Note: the PDK is modified. The flow below ran on IHP SG13G2 with a modified .lib file, in which the cells' delays, pin capacitances and power were randomly rescaled. The results are therefore not those of the original IHP SG13G2. The other PDK files (.lef, .gds, wire RC) are unchanged.

===== src/rtl/xc_malu_ctrl.sv =====
//----------------------------------------------------------------------------
// xc_malu_ctrl : multi-precision ALU sequencer owning acc/carry/count state.
// mmul sequencing is built only when XC_MALU_CTRL_MMUL_EN is defined.  Rev 1.0
//----------------------------------------------------------------------------
`default_nettype none

module xc_malu_ctrl (
  input  logic        g_clk,
  input  logic        g_reset,
  input  logic        valid,
  input  logic        flush,
  input  logic        uop_madd,
  input  logic        uop_msub,
  input  logic        uop_macc,
  input  logic        uop_mmul,
  input  logic [63:0] n_acc,
  input  logic        n_carry,
  output logic        fsm_init,
  output logic        fsm_mdr,
  output logic        fsm_msub_1,
  output logic        fsm_macc_1,
  output logic        fsm_mmul_1,
  output logic        fsm_mmul_2,
  output logic        fsm_done,
  output logic [63:0] acc,
  output logic        carry,
  output logic [5:0]  count,
  output logic        ready,
  output logic        busy,
  output logic        illegal
);

  typedef enum logic [6:0] {
    S_INIT   = 7'b000_0001,
    S_MDR    = 7'b000_0010,
    S_MSUB_1 = 7'b000_0100,
    S_MACC_1 = 7'b000_1000,
    S_MMUL_1 = 7'b001_0000,
    S_MMUL_2 = 7'b010_0000,
    S_DONE   = 7'b100_0000
  } state_t;

  state_t      state_q, state_d;
  logic [63:0] acc_q, acc_d;
  logic        carry_q, carry_d;
  logic        op_madd, op_msub, op_macc, op_mmul;
  logic        abort;

  // Resolve non-one-hot selects with madd > msub > macc > mmul priority.
  assign op_madd = uop_madd;
  assign op_msub = ~uop_madd & uop_msub;
  assign op_macc = ~uop_madd & ~uop_msub & uop_macc;
  assign op_mmul = ~uop_madd & ~uop_msub & ~uop_macc & uop_mmul;

  assign abort = flush | ((state_q != S_INIT) & ~valid);

`ifdef XC_MALU_CTRL_MMUL_EN
  logic [5:0] count_q, count_d;
`endif

  always_comb begin
    state_d = state_q;
    acc_d   = acc_q;
    carry_d = carry_q;
`ifdef XC_MALU_CTRL_MMUL_EN
    count_d = count_q;
`endif
    ready   = 1'b0;
    illegal = 1'b0;
    if (abort) begin
      // acc deliberately holds so a partial result remains observable.
      state_d = S_INIT;
      carry_d = 1'b0;
`ifdef XC_MALU_CTRL_MMUL_EN
      count_d = 6'd0;
`endif
    end else begin
      case (state_q)
        S_INIT: begin
          if (valid) begin
            if (op_madd | op_msub | op_macc) begin
              acc_d   = n_acc;
              carry_d = n_carry;
            end
            if (op_madd) ready   = 1'b1;
            if (op_msub) state_d = S_MSUB_1;
            if (op_macc) state_d = S_MACC_1;
            if (op_mmul) begin
`ifdef XC_MALU_CTRL_MMUL_EN
              acc_d   = 64'd0;
              carry_d = 1'b0;
              count_d = 6'd0;
              state_d = S_MDR;
`else
              ready   = 1'b1;
              illegal = 1'b1;
`endif
            end
          end
        end
        S_MSUB_1, S_MACC_1: begin
          acc_d   = n_acc;
          carry_d = n_carry;
          state_d = S_DONE;
        end
`ifdef XC_MALU_CTRL_MMUL_EN
        S_MDR: begin
          acc_d   = n_acc;
          carry_d = n_carry;
          if (count_q == 6'd31) begin
            count_d = 6'd0;
            state_d = S_MMUL_1;
          end else begin
            count_d = count_q + 6'd1;
          end
        end
        S_MMUL_1: begin
          acc_d   = n_acc;
          carry_d = n_carry;
          state_d = S_MMUL_2;
        end
        S_MMUL_2: begin
          acc_d   = n_acc;
          carry_d = n_carry;
          state_d = S_DONE;
        end
`endif
        S_DONE: begin
          ready   = 1'b1;
          state_d = S_INIT;
        end
        default: begin
          state_d = S_INIT;
          carry_d = 1'b0;
        end
      endcase
    end
  end

  always_ff @(posedge g_clk or posedge g_reset) begin
    if (g_reset) begin
      state_q <= S_INIT;
      acc_q   <= 64'd0;
      carry_q <= 1'b0;
    end else begin
      state_q <= state_d;
      acc_q   <= acc_d;
      carry_q <= carry_d;
    end
  end

`ifdef XC_MALU_CTRL_MMUL_EN
  always_ff @(posedge g_clk or posedge g_reset) begin
    if (g_reset) count_q <= 6'd0;
    else         count_q <= count_d;
  end

  assign count      = count_q;
  assign fsm_mdr    = state_q[1];
  assign fsm_mmul_1 = state_q[4];
  assign fsm_mmul_2 = state_q[5];
`else
  logic unused_state;
  assign unused_state = ^{state_q[5:4], state_q[1]};
  assign count        = 6'd0;
  assign fsm_mdr      = 1'b0;
  assign fsm_mmul_1   = 1'b0;
  assign fsm_mmul_2   = 1'b0;
`endif

  assign fsm_init   = state_q[0];
  assign fsm_msub_1 = state_q[2];
  assign fsm_macc_1 = state_q[3];
  assign fsm_done   = state_q[6];
  assign acc        = acc_q;
  assign carry      = carry_q;
  assign busy       = (state_q != S_INIT);

endmodule

`default_nettype wire

===== config.mk =====
export PLATFORM = ihp-sg13g2
export DESIGN_NAME = xc_malu_ctrl
export DESIGN_NICKNAME = d
export VERILOG_FILES = /design/src/rtl/xc_malu_ctrl.sv
export SDC_FILE = /design/constraint.sdc
export NUM_CORES = 1
export LEC_CHECK = 0
export ABC_AREA = 0
export BUFFER_PORTS_ARGS = -buffer_cell sg13g2_buf_2
export CAP_MARGIN = 20
export CORE_ASPECT_RATIO = 0.9
export CORE_MARGIN = 20
export CORE_UTILIZATION = 47
export CTS_CLUSTER_SIZE = 4
export DETAILED_ROUTE_END_ITERATION = 10
export GPL_TIMING_DRIVEN = 0
export LIB_FILES = /design/modified/sg13g2_stdcell_typ_1p20V_25C.lib
export PLACE_DENSITY = 0.82
export SYNTH_ARGS = -nofsm -noshare
export SYNTH_HDL_FRONTEND = slang
export SYNTH_SLANG_ARGS = --single-unit

===== constraint.sdc =====
create_clock -name g_clk -period 3.1 [get_ports g_clk]
set_input_delay 0.155 -clock g_clk [delete_from_list [all_inputs] [get_ports g_clk]]
set_output_delay 0.155 -clock g_clk [all_outputs]
set_load 0.05 [all_outputs]

===== ihp-sg13g2_excerpts/config.mk =====
# Excerpt of ihp-sg13g2/config.mk
# A value set with ?= is a default, which the design's own settings replace.
export DONT_USE_CELLS += \
sg13g2_lgcp_1 \
sg13g2_sighold \
sg13g2_slgcp_1 \
sg13g2_dfrbp_2
export CORE_MARGIN ?= 17.5
export PLACE_DENSITY ?= 0.65
export MIN_ROUTING_LAYER    ?= Metal2
export MAX_ROUTING_LAYER    ?= Metal5

===== ihp-sg13g2_excerpts/tech.lef =====
# Excerpt of ihp-sg13g2/lef/sg13g2_tech.lef
LAYER Metal1
  TYPE ROUTING ;
  DIRECTION HORIZONTAL ;
  PITCH 0.42 ;
  WIDTH 0.16 ;
END Metal1
LAYER Metal2
  TYPE ROUTING ;
  DIRECTION VERTICAL ;
  PITCH 0.48 ;
  WIDTH 0.20 ;
END Metal2
LAYER Metal3
  TYPE ROUTING ;
  DIRECTION HORIZONTAL ;
  PITCH 0.42 ;
  WIDTH 0.20 ;
END Metal3
LAYER Metal4
  TYPE ROUTING ;
  DIRECTION VERTICAL ;
  PITCH 0.48 ;
  WIDTH 0.20 ;
END Metal4
LAYER Metal5
  TYPE ROUTING ;
  DIRECTION HORIZONTAL ;
  PITCH 0.42 ;
  WIDTH 0.20 ;
END Metal5
# Excerpt of ihp-sg13g2/lef/sg13g2_stdcell.lef
SITE CoreSite
  CLASS CORE ;
  SIZE 0.48 BY 3.78 ;
END CoreSite

===== ihp-sg13g2_excerpts/setRC.tcl =====
# Excerpt of ihp-sg13g2/setRC.tcl
# kohm/um and pF/um, for estimates until the routed wires are extracted.
set_layer_rc -layer Metal2 -resistance 2.53519E-03 -capacitance 1.69121E-04
set_layer_rc -layer Metal3 -resistance 1.54329E-03 -capacitance 1.82832E-04
set_layer_rc -layer Metal4 -resistance 6.31424E-04 -capacitance 1.66454E-04
set_layer_rc -layer Metal5 -resistance 6.84051E-04 -capacitance 8.57431E-05
set_wire_rc -signal -resistance 2.07259E-03 -capacitance 1.73072E-04
set_wire_rc -clock -resistance 2.48603E-03 -capacitance 1.44812E-04

===== ihp-sg13g2_excerpts/modified/cells.lib =====
/* modified .lib (not the original values) */
/* An excerpt, not the whole library; the values are the modified ones that the flow read. It holds,
   for a selection of cell families, the type with the most total area after synthesis of the first
   run. Some cells of the worst setup path after synthesis of the first run are included. Some of
   that path's arcs have their delay table, with only the index points near the path's slews and
   loads. Of an arc's conditions, only those that set its delay on the path are kept. The other
   tables are samples, cut to their first index points. Other cells, attributes and tables are
   omitted. */
/* /design/modified/sg13g2_stdcell_typ_1p20V_25C.lib (modified) */
library (sg13g2_stdcell_typ_1p20V_25C) {
  delay_model : table_lookup;
  capacitive_load_unit (1,pf);
  leakage_power_unit : "1pW";
  time_unit : "1ns";
  voltage_unit : "1V";
  nom_voltage : 1.2;
  power_lut_template (POWER_7x7ds1) {
    variable_1 : input_transition_time;
    variable_2 : total_output_net_capacitance;
  }
  lu_table_template (TIMING_DELAY_7x7ds1) {
    variable_1 : input_net_transition;
    variable_2 : total_output_net_capacitance;
  }
  power_lut_template (passive_POWER_7x1ds1) {
    variable_1 : input_transition_time;
  }
  cell (sg13g2_a21oi_1) {
    area : 9.072;
    cell_leakage_power : 108.753;
    pin (Y) {
      direction : "output";
      function : "!((A1*A2)+B1)";
      max_capacitance : 0.3;
      timing () {
        related_pin : "A1";
        timing_sense : negative_unate;
        timing_type : combinational;
        cell_rise (TIMING_DELAY_7x7ds1) {
          index_1 ("0.0186, 0.0966");
          index_2 ("0.001, 0.0234, 0.039");
          values ( \
            "0.0464411, 0.176916, 0.266049", \
            "0.0719213, 0.20905, 0.298603" \
          );
        }
      }
    }
    pin (A1) {
      direction : "input";
      capacitance : 0.00331531;
      rise_capacitance : 0.00328451;
      fall_capacitance : 0.00334611;
    }
    pin (A2) {
      direction : "input";
      capacitance : 0.00335444;
      rise_capacitance : 0.0034054;
      fall_capacitance : 0.00330348;
    }
    pin (B1) {
      direction : "input";
      capacitance : 0.00316612;
      rise_capacitance : 0.00324368;
      fall_capacitance : 0.00308857;
    }
  }
  cell (sg13g2_and2_1) {
    area : 9.072;
    cell_leakage_power : 136.234;
    pin (X) {
      direction : "output";
      function : "(A*B)";
      max_capacitance : 0.3;
      timing () {
        related_pin : "A";
        timing_sense : positive_unate;
        timing_type : combinational;
        cell_rise (TIMING_DELAY_7x7ds1) {
          index_1 ("0.0186, 0.0966");
          index_2 ("0.001, 0.0234, 0.039");
          values ( \
            "0.0875127, 0.178308, 0.235996", \
            "0.130003, 0.222083, 0.279671" \
          );
        }
      }
    }
    pin (A) {
      direction : "input";
      capacitance : 0.00266969;
      rise_capacitance : 0.00267159;
      fall_capacitance : 0.00266778;
    }
    pin (B) {
      direction : "input";
      capacitance : 0.00266293;
      rise_capacitance : 0.00271897;
      fall_capacitance : 0.00260688;
    }
  }
  cell (sg13g2_buf_4) {
    area : 14.5152;
    pin (X) {
      direction : "output";
      function : "A";
      max_capacitance : 1.2;
      timing () {
        related_pin : "A";
        timing_sense : positive_unate;
        timing_type : combinational;
        cell_fall (TIMING_DELAY_7x7ds1) {
          index_1 ("0.0186, 0.0966");
          index_2 ("0.0936, 0.156");
          values ( \
            "0.113981, 0.145853", \
            "0.14855, 0.180563" \
          );
        }
      }
    }
    pin (A) {
      direction : "input";
      capacitance : 0.00503492;
      rise_capacitance : 0.00524851;
      fall_capacitance : 0.00482135;
    }
  }
  cell (sg13g2_buf_8) {
    area : 23.5872;
    cell_leakage_power : 450.249;
    pin (X) {
      direction : "output";
      function : "A";
      max_capacitance : 2.4;
      internal_power () {
        related_pin : "A";
        rise_power (POWER_7x7ds1) {
          index_1 ("0.0186, 0.0966, 0.174");
          index_2 ("0.001, 0.1872");
          values ( \
            "0.0420728, 0.0468847", \
            "0.0412441, 0.0445737", \
            "0.041762, 0.0438768" \
          );
        }
      }
    }
    pin (A) {
      direction : "input";
      capacitance : 0.0116495;
      rise_capacitance : 0.011844;
      fall_capacitance : 0.0114549;
    }
  }
  cell (sg13g2_dfrbpq_1) {
    area : 48.9888;
    cell_leakage_power : 428.833;
    pin (Q) {
      direction : "output";
      function : "IQ";
      max_capacitance : 0.3;
      timing () {
        related_pin : "CLK";
        timing_sense : non_unate;
        timing_type : rising_edge;
        cell_rise (TIMING_DELAY_7x7ds1) {
          index_1 ("0.0186, 0.0966");
          index_2 ("0.039, 0.0648, 0.108");
          values ( \
            "0.317846, 0.40409, 0.547541", \
            "0.363761, 0.449575, 0.59312" \
          );
        }
      }
    }
    pin (CLK) {
      direction : "input";
      capacitance : 0.00293586;
      rise_capacitance : 0.00314751;
      fall_capacitance : 0.00268893;
      internal_power () {
        rise_power (passive_POWER_7x1ds1) {
          index_1 ("0.0186, 0.0966");
          values ( \
            "0.00762229, 0.00735574" \
          );
        }
      }
    }
    pin (D) {
      direction : "input";
      capacitance : 0.0015048;
      rise_capacitance : 0.0014941;
      fall_capacitance : 0.0015155;
    }
    pin (RESET_B) {
      direction : "input";
      capacitance : 0.00539186;
      rise_capacitance : 0.00540239;
      fall_capacitance : 0.00538308;
    }
    ff (IQ,IQN) {
      clear : "RESET_B'";
      clocked_on : "CLK";
      next_state : "D";
    }
  }
  cell (sg13g2_inv_1) {
    area : 5.4432;
    cell_leakage_power : 46.6224;
    pin (Y) {
      direction : "output";
      function : "!(A)";
      max_capacitance : 0.3;
    }
    pin (A) {
      direction : "input";
      capacitance : 0.0029248;
      rise_capacitance : 0.00297758;
      fall_capacitance : 0.00287202;
    }
  }
  cell (sg13g2_inv_2) {
    area : 7.2576;
    pin (Y) {
      direction : "output";
      function : "!(A)";
      max_capacitance : 0.6;
      timing () {
        related_pin : "A";
        timing_sense : negative_unate;
        timing_type : combinational;
        cell_rise (TIMING_DELAY_7x7ds1) {
          index_1 ("0.0966, 0.174, 0.3294");
          index_2 ("0.001, 0.0468");
          values ( \
            "0.0481388, 0.181204", \
            "0.0590969, 0.22895", \
            "0.0721782, 0.303284" \
          );
        }
      }
    }
    pin (A) {
      direction : "input";
      capacitance : 0.00578838;
      rise_capacitance : 0.00589193;
      fall_capacitance : 0.00568482;
    }
  }
  cell (sg13g2_mux2_2) {
    area : 19.9584;
    cell_leakage_power : 318.571;
    pin (X) {
      direction : "output";
      function : "(!S*A0)+(S*A1)";
      max_capacitance : 0.6;
      timing () {
        related_pin : "S";
        timing_sense : positive_unate;
        timing_type : combinational;
        when : "(!A0 * A1)";
        cell_fall (TIMING_DELAY_7x7ds1) {
          index_1 ("0.0186, 0.0966, 0.174");
          index_2 ("0.001, 0.0468");
          values ( \
            "0.125478, 0.201855", \
            "0.155957, 0.232328", \
            "0.179433, 0.256824" \
          );
        }
      }
      internal_power () {
        related_pin : "S";
        rise_power (POWER_7x7ds1) {
          index_1 ("0.0186, 0.0966, 0.174");
          index_2 ("0.001, 0.0468");
          values ( \
            "0.0132174, 0.0140114", \
            "0.0131838, 0.0139217", \
            "0.0132443, 0.0137568" \
          );
        }
      }
    }
    pin (A0) {
      direction : "input";
      capacitance : 0.00377003;
      rise_capacitance : 0.00382371;
      fall_capacitance : 0.00371634;
    }
    pin (A1) {
      direction : "input";
      capacitance : 0.00391037;
      rise_capacitance : 0.00396424;
      fall_capacitance : 0.0038565;
    }
    pin (S) {
      direction : "input";
      capacitance : 0.00685736;
      rise_capacitance : 0.0069205;
      fall_capacitance : 0.00679422;
    }
  }
  cell (sg13g2_nand2_1) {
    area : 7.2576;
    cell_leakage_power : 64.184;
    pin (Y) {
      direction : "output";
      function : "!(A*B)";
      max_capacitance : 0.3;
    }
    pin (A) {
      direction : "input";
      capacitance : 0.00380943;
      rise_capacitance : 0.00386448;
      fall_capacitance : 0.00375437;
    }
    pin (B) {
      direction : "input";
      capacitance : 0.00393112;
      rise_capacitance : 0.00408676;
      fall_capacitance : 0.00377546;
    }
  }
  cell (sg13g2_nand4_1) {
    area : 10.8864;
    pin (Y) {
      direction : "output";
      function : "!(A*B*C*D)";
      max_capacitance : 0.3;
      timing () {
        related_pin : "D";
        timing_sense : negative_unate;
        timing_type : combinational;
        cell_fall (TIMING_DELAY_7x7ds1) {
          index_1 ("0.0186, 0.0966, 0.174, 0.3294");
          index_2 ("0.001, 0.0234");
          values ( \
            "0.0862746, 0.271326", \
            "0.113146, 0.301584", \
            "0.13156, 0.325973", \
            "0.15859, 0.368176" \
          );
        }
      }
    }
    pin (A) {
      direction : "input";
      capacitance : 0.00378976;
      rise_capacitance : 0.00383126;
      fall_capacitance : 0.00374825;
    }
    pin (B) {
      direction : "input";
      capacitance : 0.00397365;
      rise_capacitance : 0.00410121;
      fall_capacitance : 0.00384607;
    }
    pin (C) {
      direction : "input";
      capacitance : 0.00399837;
      rise_capacitance : 0.00414271;
      fall_capacitance : 0.00385403;
    }
    pin (D) {
      direction : "input";
      capacitance : 0.00395913;
      rise_capacitance : 0.00412008;
      fall_capacitance : 0.00379819;
    }
  }
  cell (sg13g2_nor2_1) {
    area : 7.2576;
    cell_leakage_power : 54.7295;
    pin (Y) {
      direction : "output";
      function : "!(A+B)";
      max_capacitance : 0.3;
      timing () {
        related_pin : "A";
        timing_sense : negative_unate;
        timing_type : combinational;
        cell_rise (TIMING_DELAY_7x7ds1) {
          index_1 ("0.0186, 0.0966");
          index_2 ("0.001, 0.0234");
          values ( \
            "0.0369142, 0.152167", \
            "0.0577373, 0.179555" \
          );
        }
      }
    }
    pin (A) {
      direction : "input";
      capacitance : 0.00304068;
      rise_capacitance : 0.00301218;
      fall_capacitance : 0.00306918;
    }
    pin (B) {
      direction : "input";
      capacitance : 0.00291906;
      rise_capacitance : 0.00299277;
      fall_capacitance : 0.00284534;
    }
  }
  cell (sg13g2_o21ai_1) {
    area : 9.072;
    cell_leakage_power : 83.5824;
    pin (Y) {
      direction : "output";
      function : "!((A1+A2)*B1)";
      max_capacitance : 0.3;
      timing () {
        related_pin : "A2";
        timing_sense : negative_unate;
        timing_type : combinational;
        cell_fall (TIMING_DELAY_7x7ds1) {
          index_1 ("0.0186, 0.0966, 0.174");
          index_2 ("0.001, 0.0234");
          values ( \
            "0.0444343, 0.15105", \
            "0.0706991, 0.190677", \
            "0.0850566, 0.223347" \
          );
        }
      }
    }
    pin (A1) {
      direction : "input";
      capacitance : 0.00445045;
      rise_capacitance : 0.00457272;
      fall_capacitance : 0.00432817;
    }
    pin (A2) {
      direction : "input";
      capacitance : 0.00440959;
      rise_capacitance : 0.00465635;
      fall_capacitance : 0.00416283;
    }
    pin (B1) {
      direction : "input";
      capacitance : 0.00423671;
      rise_capacitance : 0.0043555;
      fall_capacitance : 0.00411792;
    }
  }
  cell (sg13g2_or4_2) {
    area : 16.3296;
    cell_leakage_power : 139.47;
    pin (X) {
      direction : "output";
      function : "(A+B+C+D)";
      max_capacitance : 0.6;
      timing () {
        related_pin : "A";
        timing_sense : positive_unate;
        timing_type : combinational;
        cell_rise (TIMING_DELAY_7x7ds1) {
          index_1 ("0.0186, 0.0966, 0.174");
          index_2 ("0.001, 0.0468, 0.078");
          values ( \
            "0.0645034, 0.12727, 0.164085", \
            "0.102172, 0.165146, 0.201931", \
            "0.129594, 0.194062, 0.230609" \
          );
        }
      }
    }
    pin (A) {
      direction : "input";
      capacitance : 0.00313286;
      rise_capacitance : 0.00314589;
      fall_capacitance : 0.00311982;
    }
    pin (B) {
      direction : "input";
      capacitance : 0.00304406;
      rise_capacitance : 0.00308323;
      fall_capacitance : 0.00300488;
    }
    pin (C) {
      direction : "input";
      capacitance : 0.00300547;
      rise_capacitance : 0.00306491;
      fall_capacitance : 0.00294603;
    }
    pin (D) {
      direction : "input";
      capacitance : 0.00290123;
      rise_capacitance : 0.00302949;
      fall_capacitance : 0.00277299;
    }
  }
  cell (sg13g2_tielo) {
    area : 7.2576;
    cell_leakage_power : 71.7315;
    pin (L_LO) {
      direction : "output";
      function : "0";
    }
  }
  cell (sg13g2_xor2_1) {
    area : 14.5152;
    cell_leakage_power : 114.587;
    pin (X) {
      direction : "output";
      function : "(A^B)";
      max_capacitance : 0.3;
      timing () {
        related_pin : "A";
        timing_sense : positive_unate;
        timing_type : combinational;
        when : "!B";
        cell_rise (TIMING_DELAY_7x7ds1) {
          index_1 ("0.3294, 0.6408");
          index_2 ("0.001, 0.0234");
          values ( \
            "0.190774, 0.338353", \
            "0.249555, 0.399053" \
          );
        }
      }
    }
    pin (A) {
      direction : "input";
      capacitance : 0.00798593;
      rise_capacitance : 0.00808097;
      fall_capacitance : 0.00789086;
    }
    pin (B) {
      direction : "input";
      capacitance : 0.0071385;
      rise_capacitance : 0.00725131;
      fall_capacitance : 0.00702569;
    }
  }
}

(results with the modified .lib)
# Yosys cells after proc, flatten, opt, wreduce, memory -nomap -nowiden
# Index checks and enable logic that the tools add are counted.
# totals
out_inout_bits	81
input_bits	73
regBits	72
# op_classes
muxes	21
eq_ne	11
n_reduce_logical	5
bitwise	14
# ops
op	n
$mux W64	2
$pmux W64 S2	1
$mux W7	4
$pmux W7 S2	1
$mux W1	11
$eq A7 B1 Y1 const B	1
$eq A7 B3 Y1 const B	1
$eq A7 B4 Y1 const B	1
$eq A7 B7 Y1 const B	1
$ne A7 B1 Y1 const B	1
$and A1 B1 Y1	6
$ne A2 B2 Y1 const B	3
$ne A3 B3 Y1 const B	2
$not A1 Y1	5
$ne A4 B4 Y1 const B	1
$reduce_and A4 Y1	1
$or A1 B1 Y1	3
$pmux W1 S3	1
$reduce_and A3 Y1	1
$pmux W1 S2	1
$reduce_and A2 Y1	1
$reduce_bool A2 Y1	1
$reduce_or A2 Y1	1

# Logic depth before layout (Yosys ltp)
# Gate-level depths: netlist of the first run.
# logic_depth
word_depth	8
depth_mapped	7
ltp_nobuf	5

# Worst setup path before layout of the first run
# No wires, ideal clock.
# synth_timing
path_type	reg-to-reg
startpoint	register state_q[2]
endpoint	register acc_q[25], in the netlist acc[25]
path_stages_with_launch	8
slack_ps	1605
setup_time_ps	150
period_less_slack_ps	1495
t_arrival_ps	1346
path_cell_list	dfrbpq_1 -> xor2_1 -> nand4_1 -> inv_2 -> o21ai_1 -> buf_4 -> buf_8 -> mux2_2
# synth_between
elab_chain_len	5
word_cells_on_any_way	13
cone_classes	eq/ne (6); mux (1); bitwise (3); reduce/logical (3)
# synth_rtl
item	line_no	rtl
from (decl)	43	state_t state_q, state_d;
from (signal assigned)	146	state_q <= state_d;
$ne A7 B1 Y1	55	assign abort = flush | ((state_q != S_INIT) & ~valid);
$and A1 B1 Y1	55	
$or A1 B1 Y1	55	
$not A1 Y1 (no source line)	-	
$reduce_and A4 Y1 (no source line)	-	
to (signal assigned)	143	acc_q <= 64'd0;
to (signal assigned)	147	acc_q <= acc_d;
to (decl)	44	logic [63:0] acc_q, acc_d;
# Parallel ways exist; a longest one is shown, timed or not.
# A chain may end at the register's enable or synchronous reset.

# Final worst setup path of the first run
# layout_timing
startpoint	register state_q[2]
endpoint	register acc_q[13], in the netlist acc[13]
# The elaborated chain is that of the path after synthesis.

# The excerpt's cells in the synthesized netlist of the first run
# synth_cells_by_type
cell	n	total_area_um2
dfrbpq_1	69	3380.2
mux2_2	51	1017.9
buf_8	6	141.5
inv_1	7	38.1
nor2_1	4	29.0
a21oi_1	3	27.2
nand2_1	3	21.8
nand4_1	2	21.8
or4_2	1	16.3
buf_4	1	14.5
xor2_1	1	14.5
and2_1	1	9.1
o21ai_1	1	9.1
inv_2	1	7.3
tielo	1	7.3
types not in the excerpt (11)	35	453.6
total	187	5209.1

# Worst setup path after synthesis of the first run, arc by arc
# No wires, ideal clock.
# synth_path_start
path_type	reg-to-reg
launch_clk_at_ns	0.0000
# synth_path_arcs
cell	arc	edges	input_transition_ns	output_load_pF	cell_delay_ns
dfrbpq_1	CLK->Q	rise->rise	0.0000	0.0705	0.4123
xor2_1	A->X	rise->rise	0.3505	0.0041	0.2153
nand4_1	D->Y	rise->fall	0.1069	0.0090	0.1831
inv_2	A->Y	fall->rise	0.1472	0.0091	0.0832
o21ai_1	A2->Y	rise->fall	0.0681	0.0048	0.0807
buf_4	A->X	fall->fall	0.0608	0.0959	0.1338
buf_8	A->X	fall->fall	0.0772	0.0680	0.1034
mux2_2	S->X	fall->fall	0.0380	0.0015	0.1339
# synth_path_end
t_arrival_ns	1.3457
required_ns	2.9504
slack_ns	1.6047

(results with the modified .lib)
==> flow_summary.yaml, run 1 <==
die:
  die_w_um: 151
  start_util_pct: 49.9
  die_y_um: 140
  taps: 0
  rows: 25
  core_um2: 10400
  die_area_um2: 21100
  io_pins: 154
final_layout:
  fin_cells: 396
  fillers: 445
  drive_gt1_share_pct: 55.8
  multi_input_area_um2: 1550
  fin_nets: 460
  final_cell_mix: "buf_2, dfrbpq_1, mux2_2, buf_1, buf_8"
  area_growth_syn_to_layout_pct: 40.9
  final_area_um2: 7340
  final_common_cell: "buf_2"
  ff_latch_area_um2: 3380
  num_antenna_cells: 0
sta:
  finalClockSkew_ns: 0.00119
  setup_violations: 0
  timing_hold_violations_final: 0
  rsz0062_at_grt: "false"
  fin_crit_sh_pct: 62.6
  tightest_slew_ns: 0.422
  drv_fanout: 1
  finalSetupTns_ns: 0
  slew_viol_final: 0
  timing.fmax_mhz: 515
  min_period_ns: 1.94
  relSlewSlack_pct: 83.2
global_routing:
  grt_antenna_before_repair: 0
  gr-total-overflow: 0
  grt_pass1_wl_um: 16500
  grt_max_degree: 17
  grtUsageTotal_pct: 7.33
  grt_pass1_vias: 2310
setup_path:
  arrival_ns: 2.13
  cp_max_fo: 8
  worstSetupPathType: "reg2reg"
  required_ns: 3.29
  cp-start-kind: "flop"
  worst_setup_path_end_kind: "flop"
logic_synthesis:
  avgSynthCellArea_um2: 27.9
  synth_top_cell_by_area: "dfrbpq_1"
  yosysWarnings: 1
  synth_top_area_share_pct: 64.9
  synthCells: 187
  ys_seq_elements: 69
  synth_area_um2: 5210
  synth_cell_types: 26
  synth_area_leaders: "dfrbpq_1, mux2_2, mux2_1"
  ys_seq_area_share_pct: 64.9
place:
  io_buffers: 144
  dpl_cell_area_um2: 6720
  dpl.cell_count: 359
  hpwl_um: 9270
  place_congestion: 0.565
run_status:
  status: "finished, violations left"
  violations: "fanout limit"
clock_tree:
  h-tree-depth: 4
  clk_pin_slew_ns: 0.03
  cts_setup_buffers: 0
  clk_path_buf_depth: 2
  cts_root_buf: "buf_4"
  cts_inserted_buffers: 17
  numClockSinks: 69
  post_cts_resized: 0
  cts_tree: "built"
  insertion_delay_ns: 0.33
power_and_ir_drop:
  p_leak_nw: 274
  ir_drop_mv: 3.66
  cellPowerDensity_nw_per_um2: 378
  total_power_mw: 2.77
drt:
  antenna_left: 0
  vias_per_cell: 5.30
  wire_per_inst_um: 28.9
  routed_wl_um: 11400
  drt_iter0_drc: 94
  vias: 2098
  drt-pass1-iter-count: 4
  post-route-drc-count: 0
worst_hold_path:
  hold_path_class: "in2reg"
flow_run:
  max-cap-violations: 0
Yosys cell counts:
cell / instances
buf_1: 9
or3_1: 1
a21o_1: 2
nor3_1: 1
buf_4: 1
mux2_2: 51
a22oi_1: 1
a221oi_1: 1
tielo: 1
or2_1: 1
nand4_1: 2
dfrbpq_1: 69
and2_1: 1
mux2_1: 14
a21oi_1: 3
nor2_1: 4
inv_2: 1
buf_8: 6
or4_2: 1
nor4_1: 2
nand3b_1: 1
nand2_1: 3
xor2_1: 1
inv_1: 7
nor2b_1: 2
o21ai_1: 1
worst paths after layout:
kind	cells after the start	to	from	slack, ns
max	9	acc[13]$_DFFE_PP0P_	state_q[2]$_DFFE_PP0P_	1.16
min	2	acc[19]$_DFFE_PP0P_	n_acc[19]	0.02
max reg2reg	9	acc[13]$_DFFE_PP0P_	state_q[2]$_DFFE_PP0P_	1.16
min reg2reg	1	acc[19]$_DFFE_PP0P_	acc[19]$_DFFE_PP0P_	0.37
max in group asynchronous	5	acc[46]$_DFFE_PP0P_	g_reset	2.42
min in group asynchronous	4	state_q[6]$_DFFE_PP0P_	g_reset	0.30
power breakdown:
| part | internal (mW) | switching [mW] | total (mW) |
|---|---|---|---|
| Sequential | 1.02 | 0.0877 | 1.11 |
| Combinational | 0.360 | 0.543 | 0.902 |
| Clock | 0.490 | 0.270 | 0.760 |
worst max-delay path, stage by stage, from the launching register on:
cell and delay, ns:
dfrbpq_1 0.28, xor2_1 0.15, nand4_1 0.09, inv_2 0.07
o21ai_1 0.12, buf_4 0.12, buf_1 0.34, buf_8 0.16
buf_1 0.23, mux2_2 0.23
final cells by class:
type                    instances  share of cell area, %
flip-flops and latches         69                   46.1
multi-input cells              93                   21.2
tie cells                       9                  0.890
plain buffers                  16                   3.02
repair buffers                173                   21.8
inverters                       8                  0.618
clock buffers                  28                   6.43
repair_timing:
action                                 4_1_cts  5_1_grt
setup endpoints to repair                    0        0
endpoints found under the hold margin        1        8
hold buffers                                 1        8
metal layers:
| metal | vias to the layer above | track usage [%] | routed length [um] |
|---|---|---|---|
| Metal1 | 1098 | - | - |
| Metal2 | 978 | 16.8 | 5830 |
| Metal3 | 22 | 12.8 | 5460 |
| Metal4 | 0 | 0 | 151 |
| Metal5 | - | 0 | 0 |
registers in the layout, indices dropped and copies added (netlist names):
register / cells
acc: 64
carry: 1
state_q: 4
through the flow:
| stage | hold slack [ns] | utilization, % | setup WS, ns |
|---|---|---|---|
| after floorplan | 0.245 | - | 0.829 |
| after global placement | 0.337 | 63.0 | 0.203 |
| after detailed placement | 0.343 | 64.4 | 1.15 |
| after CTS | 0.000503 | 69.1 | 1.13 |
| after global routing | 0.000165 | 70.3 | 1.03 |
| final | 0.0193 | 70.3 | 1.16 |
logic make-up after synthesis:
| logic type | after synthesis | synth area share, % |
|---|---|---|
| buffers and inverters | 24 | 5.12 |
| muxes | 65 | 24.4 |
| DFF | 69 | 64.9 |
| and+or+nand+nor | 19 | 3.48 |
| other | 1 | 0.139 |
| xor gates and xnor gates | 1 | 0.279 |
| AOI/OAI and AO/OA | 8 | 1.67 |
(Power assumes the default switching activity.)
==> inputs of run 2 (changes only) <==
==> constraint.sdc (replaced) <==
create_clock -name g_clk -period 1.9 [get_ports g_clk]
set_input_delay 0.095 -clock g_clk [delete_from_list [all_inputs] [get_ports g_clk]]
set_output_delay 0.095 -clock g_clk [all_outputs]
set_load 0.05 [all_outputs]
(results with the modified .lib)
==> flow_summary.yaml, run 2 (synthesis gave the netlist of run 1 again) <==
run_status:
  status: "finished, violations left"
  violations: "fanout limit"
drt:
  vias: 2367
  post-route-drc-count: 0
  antenna_left: 0
  vias_per_cell: 5.23
  wl_metal2_um: 8570
  routed_wl_um: 14700
  wl_metal4_um: 107
  drt-pass1-iter-count: 4
  metal3_wirelength_um: 6030
  wire_per_inst_um: 32.5
  drt_iter0_drc: 142
setup_path:
  critPathBufInv: 5
  crit_start: "state_q[2]$_DFFE_PP0P_"
  cp-start-kind: "flop"
  cpPeakStageDelay_ns: 0.28
  required_ns: 2.09
  worst_setup_path_end_kind: "flop"
  rr_startpoint: "state_q[2]$_DFFE_PP0P_"
  crit_chain: "xor2_1 -> nand4_1 -> inv_2 -> o21ai_1 -> buf_4 -> buf_2 -> buf_8 -> buf_1 -> mux2_2"
  cpMaxStageDelayCell: "dfrbpq_1"
  critPathTopFamily: "buffers and inverters"
  arrival_ns: 1.98
  worstSetupPathType: "reg2reg"
  cp_max_fo: 8
global_routing:
  grt_max_degree: 17
  grt_antenna_before_repair: 0
  gr-total-overflow: 0
  grt_pass1_vias: 2605
  grt_pass1_wl_um: 21100
  grtUsageTotal_pct: 9.48
place:
  place_congestion: 0.552
  dpl.cell_count: 358
  hpwl_um: 9630
  io_buffers: 144
clock_tree:
  cts_tree: "built"
  clk_pin_slew_ns: 0.03
  cts_root_buf: "buf_4"
  h-tree-depth: 4
  cts_inserted_buffers: 17
  numClockSinks: 69
  clk_path_buf_depth: 2
  insertion_delay_ns: 0.33
die:
  taps: 0
  die_w_um: 151
  die_y_um: 140
  core_um2: 10400
  io_pins: 154
  rows: 25
  die_area_um2: 21100
  start_util_pct: 49.9
sta:
  timing.fmax_mhz: 560
  slew_viol_final: 0
  relSlewSlack_pct: 89.5
  finalClockSkew_ns: 0.00302
  drv_fanout: 1
  setup_violations: 0
  timing_hold_violations_final: 0
  tightest_slew_ns: 0.263
  fin_crit_sh_pct: 94.1
  min_period_ns: 1.79
power_and_ir_drop:
  p_leak_nw: 226
  cellPowerDensity_nw_per_um2: 565
  ir_drop_mv: 6.87
  total_power_mw: 4.68
final_layout:
  fin_cells: 453
  final_common_cell: "buf_2"
  fin_nets: 517
  drive_gt1_share_pct: 49.9
  fillers: 338
  area_growth_syn_to_layout_pct: 58.9
  final_cell_mix: "buf_2, dfrbpq_1, dlygate4sd3_1, mux2_2, buf_1"
  num_antenna_cells: 0
  largest_reg_flops: 64
worst_hold_path:
  hp-start: "valid"
  hold_path_class: "in2reg"
flow_run:
  max-cap-violations: 0
run 2: metal layers:
layer / GRT usage (%) / part of all wire, % / up-vias
Metal1: - / - / 1219
Metal2: 25.7 / 58 / 1126
Metal3: 13.4 / 41 / 22
Metal4: 0.108 / 0.73 / 0
Metal5: 0 / 0 / -
run 2: path summary, 6_finish.rpt:
kind | to | slack, ns | cells past startpoint
hold reg to reg | acc[59]$_DFFE_PP0P_ | 0.37 | 1
setup / recovery | acc[46]$_DFFE_PP0P_ | 0.11 | 9
max in group asynchronous | acc[63]$_DFFE_PP0P_ | 1.25 | 5
hold / removal | state_q[6]$_DFFE_PP0P_ | 0.03 | 3
setup reg to reg | acc[46]$_DFFE_PP0P_ | 0.11 | 9
min in group asynchronous | acc[58]$_DFFE_PP0P_ | 0.14 | 3
run 2: layout make-up:
type                       count  area (um2)  area share, %
multi-input combinational     93        1550           18.8
timing repair buffer         230        2540           30.6
sequential                    69        3380           40.8
clock buffer                  28         472           5.70
tie                            9        65.3          0.789
inverter                       8        47.2          0.570
buffer                        16         221           2.67
run 2: worst register-to-register path: stages, from the launching register on:
cell      delay (ns)
dfrbpq_1        0.28
xor2_1          0.15
nand4_1         0.09
inv_2           0.07
o21ai_1         0.13
buf_4           0.13
buf_2           0.20
buf_8           0.12
buf_1           0.23
mux2_2          0.24
run 2: what timing repair did:
item                                   in CTS  in global routing
hold buffers                               66                  0
setup buffers                               0                  1
setup endpoints to repair                  48                 44
endpoints found under the hold margin      66                  0
resized for setup                           1                  3
pin swaps                                   0                  1
run 2: where the power goes:
part           total, mW  internal, mW  switching [mW]
Combinational       1.59         0.657           0.928
Sequential          1.83          1.67           0.162
Clock               1.26         0.800           0.456
run 2: through the flow:
step                worst slack [ns]  utilization, %  cell area (um2)  hold slack, ns  setup TNS [ns]
floorplan                      0.405               -             5270           0.185               0
global placement               0.247            63.0             6580           0.275               0
detailed placement           -0.0518            64.3             6710           0.270           -1.73
CTS                           0.0914            79.2             8260          0.0172               0
global route                 -0.0135            79.3             8280          0.0354         -0.0330
finish                         0.113            79.3             8280          0.0290               0
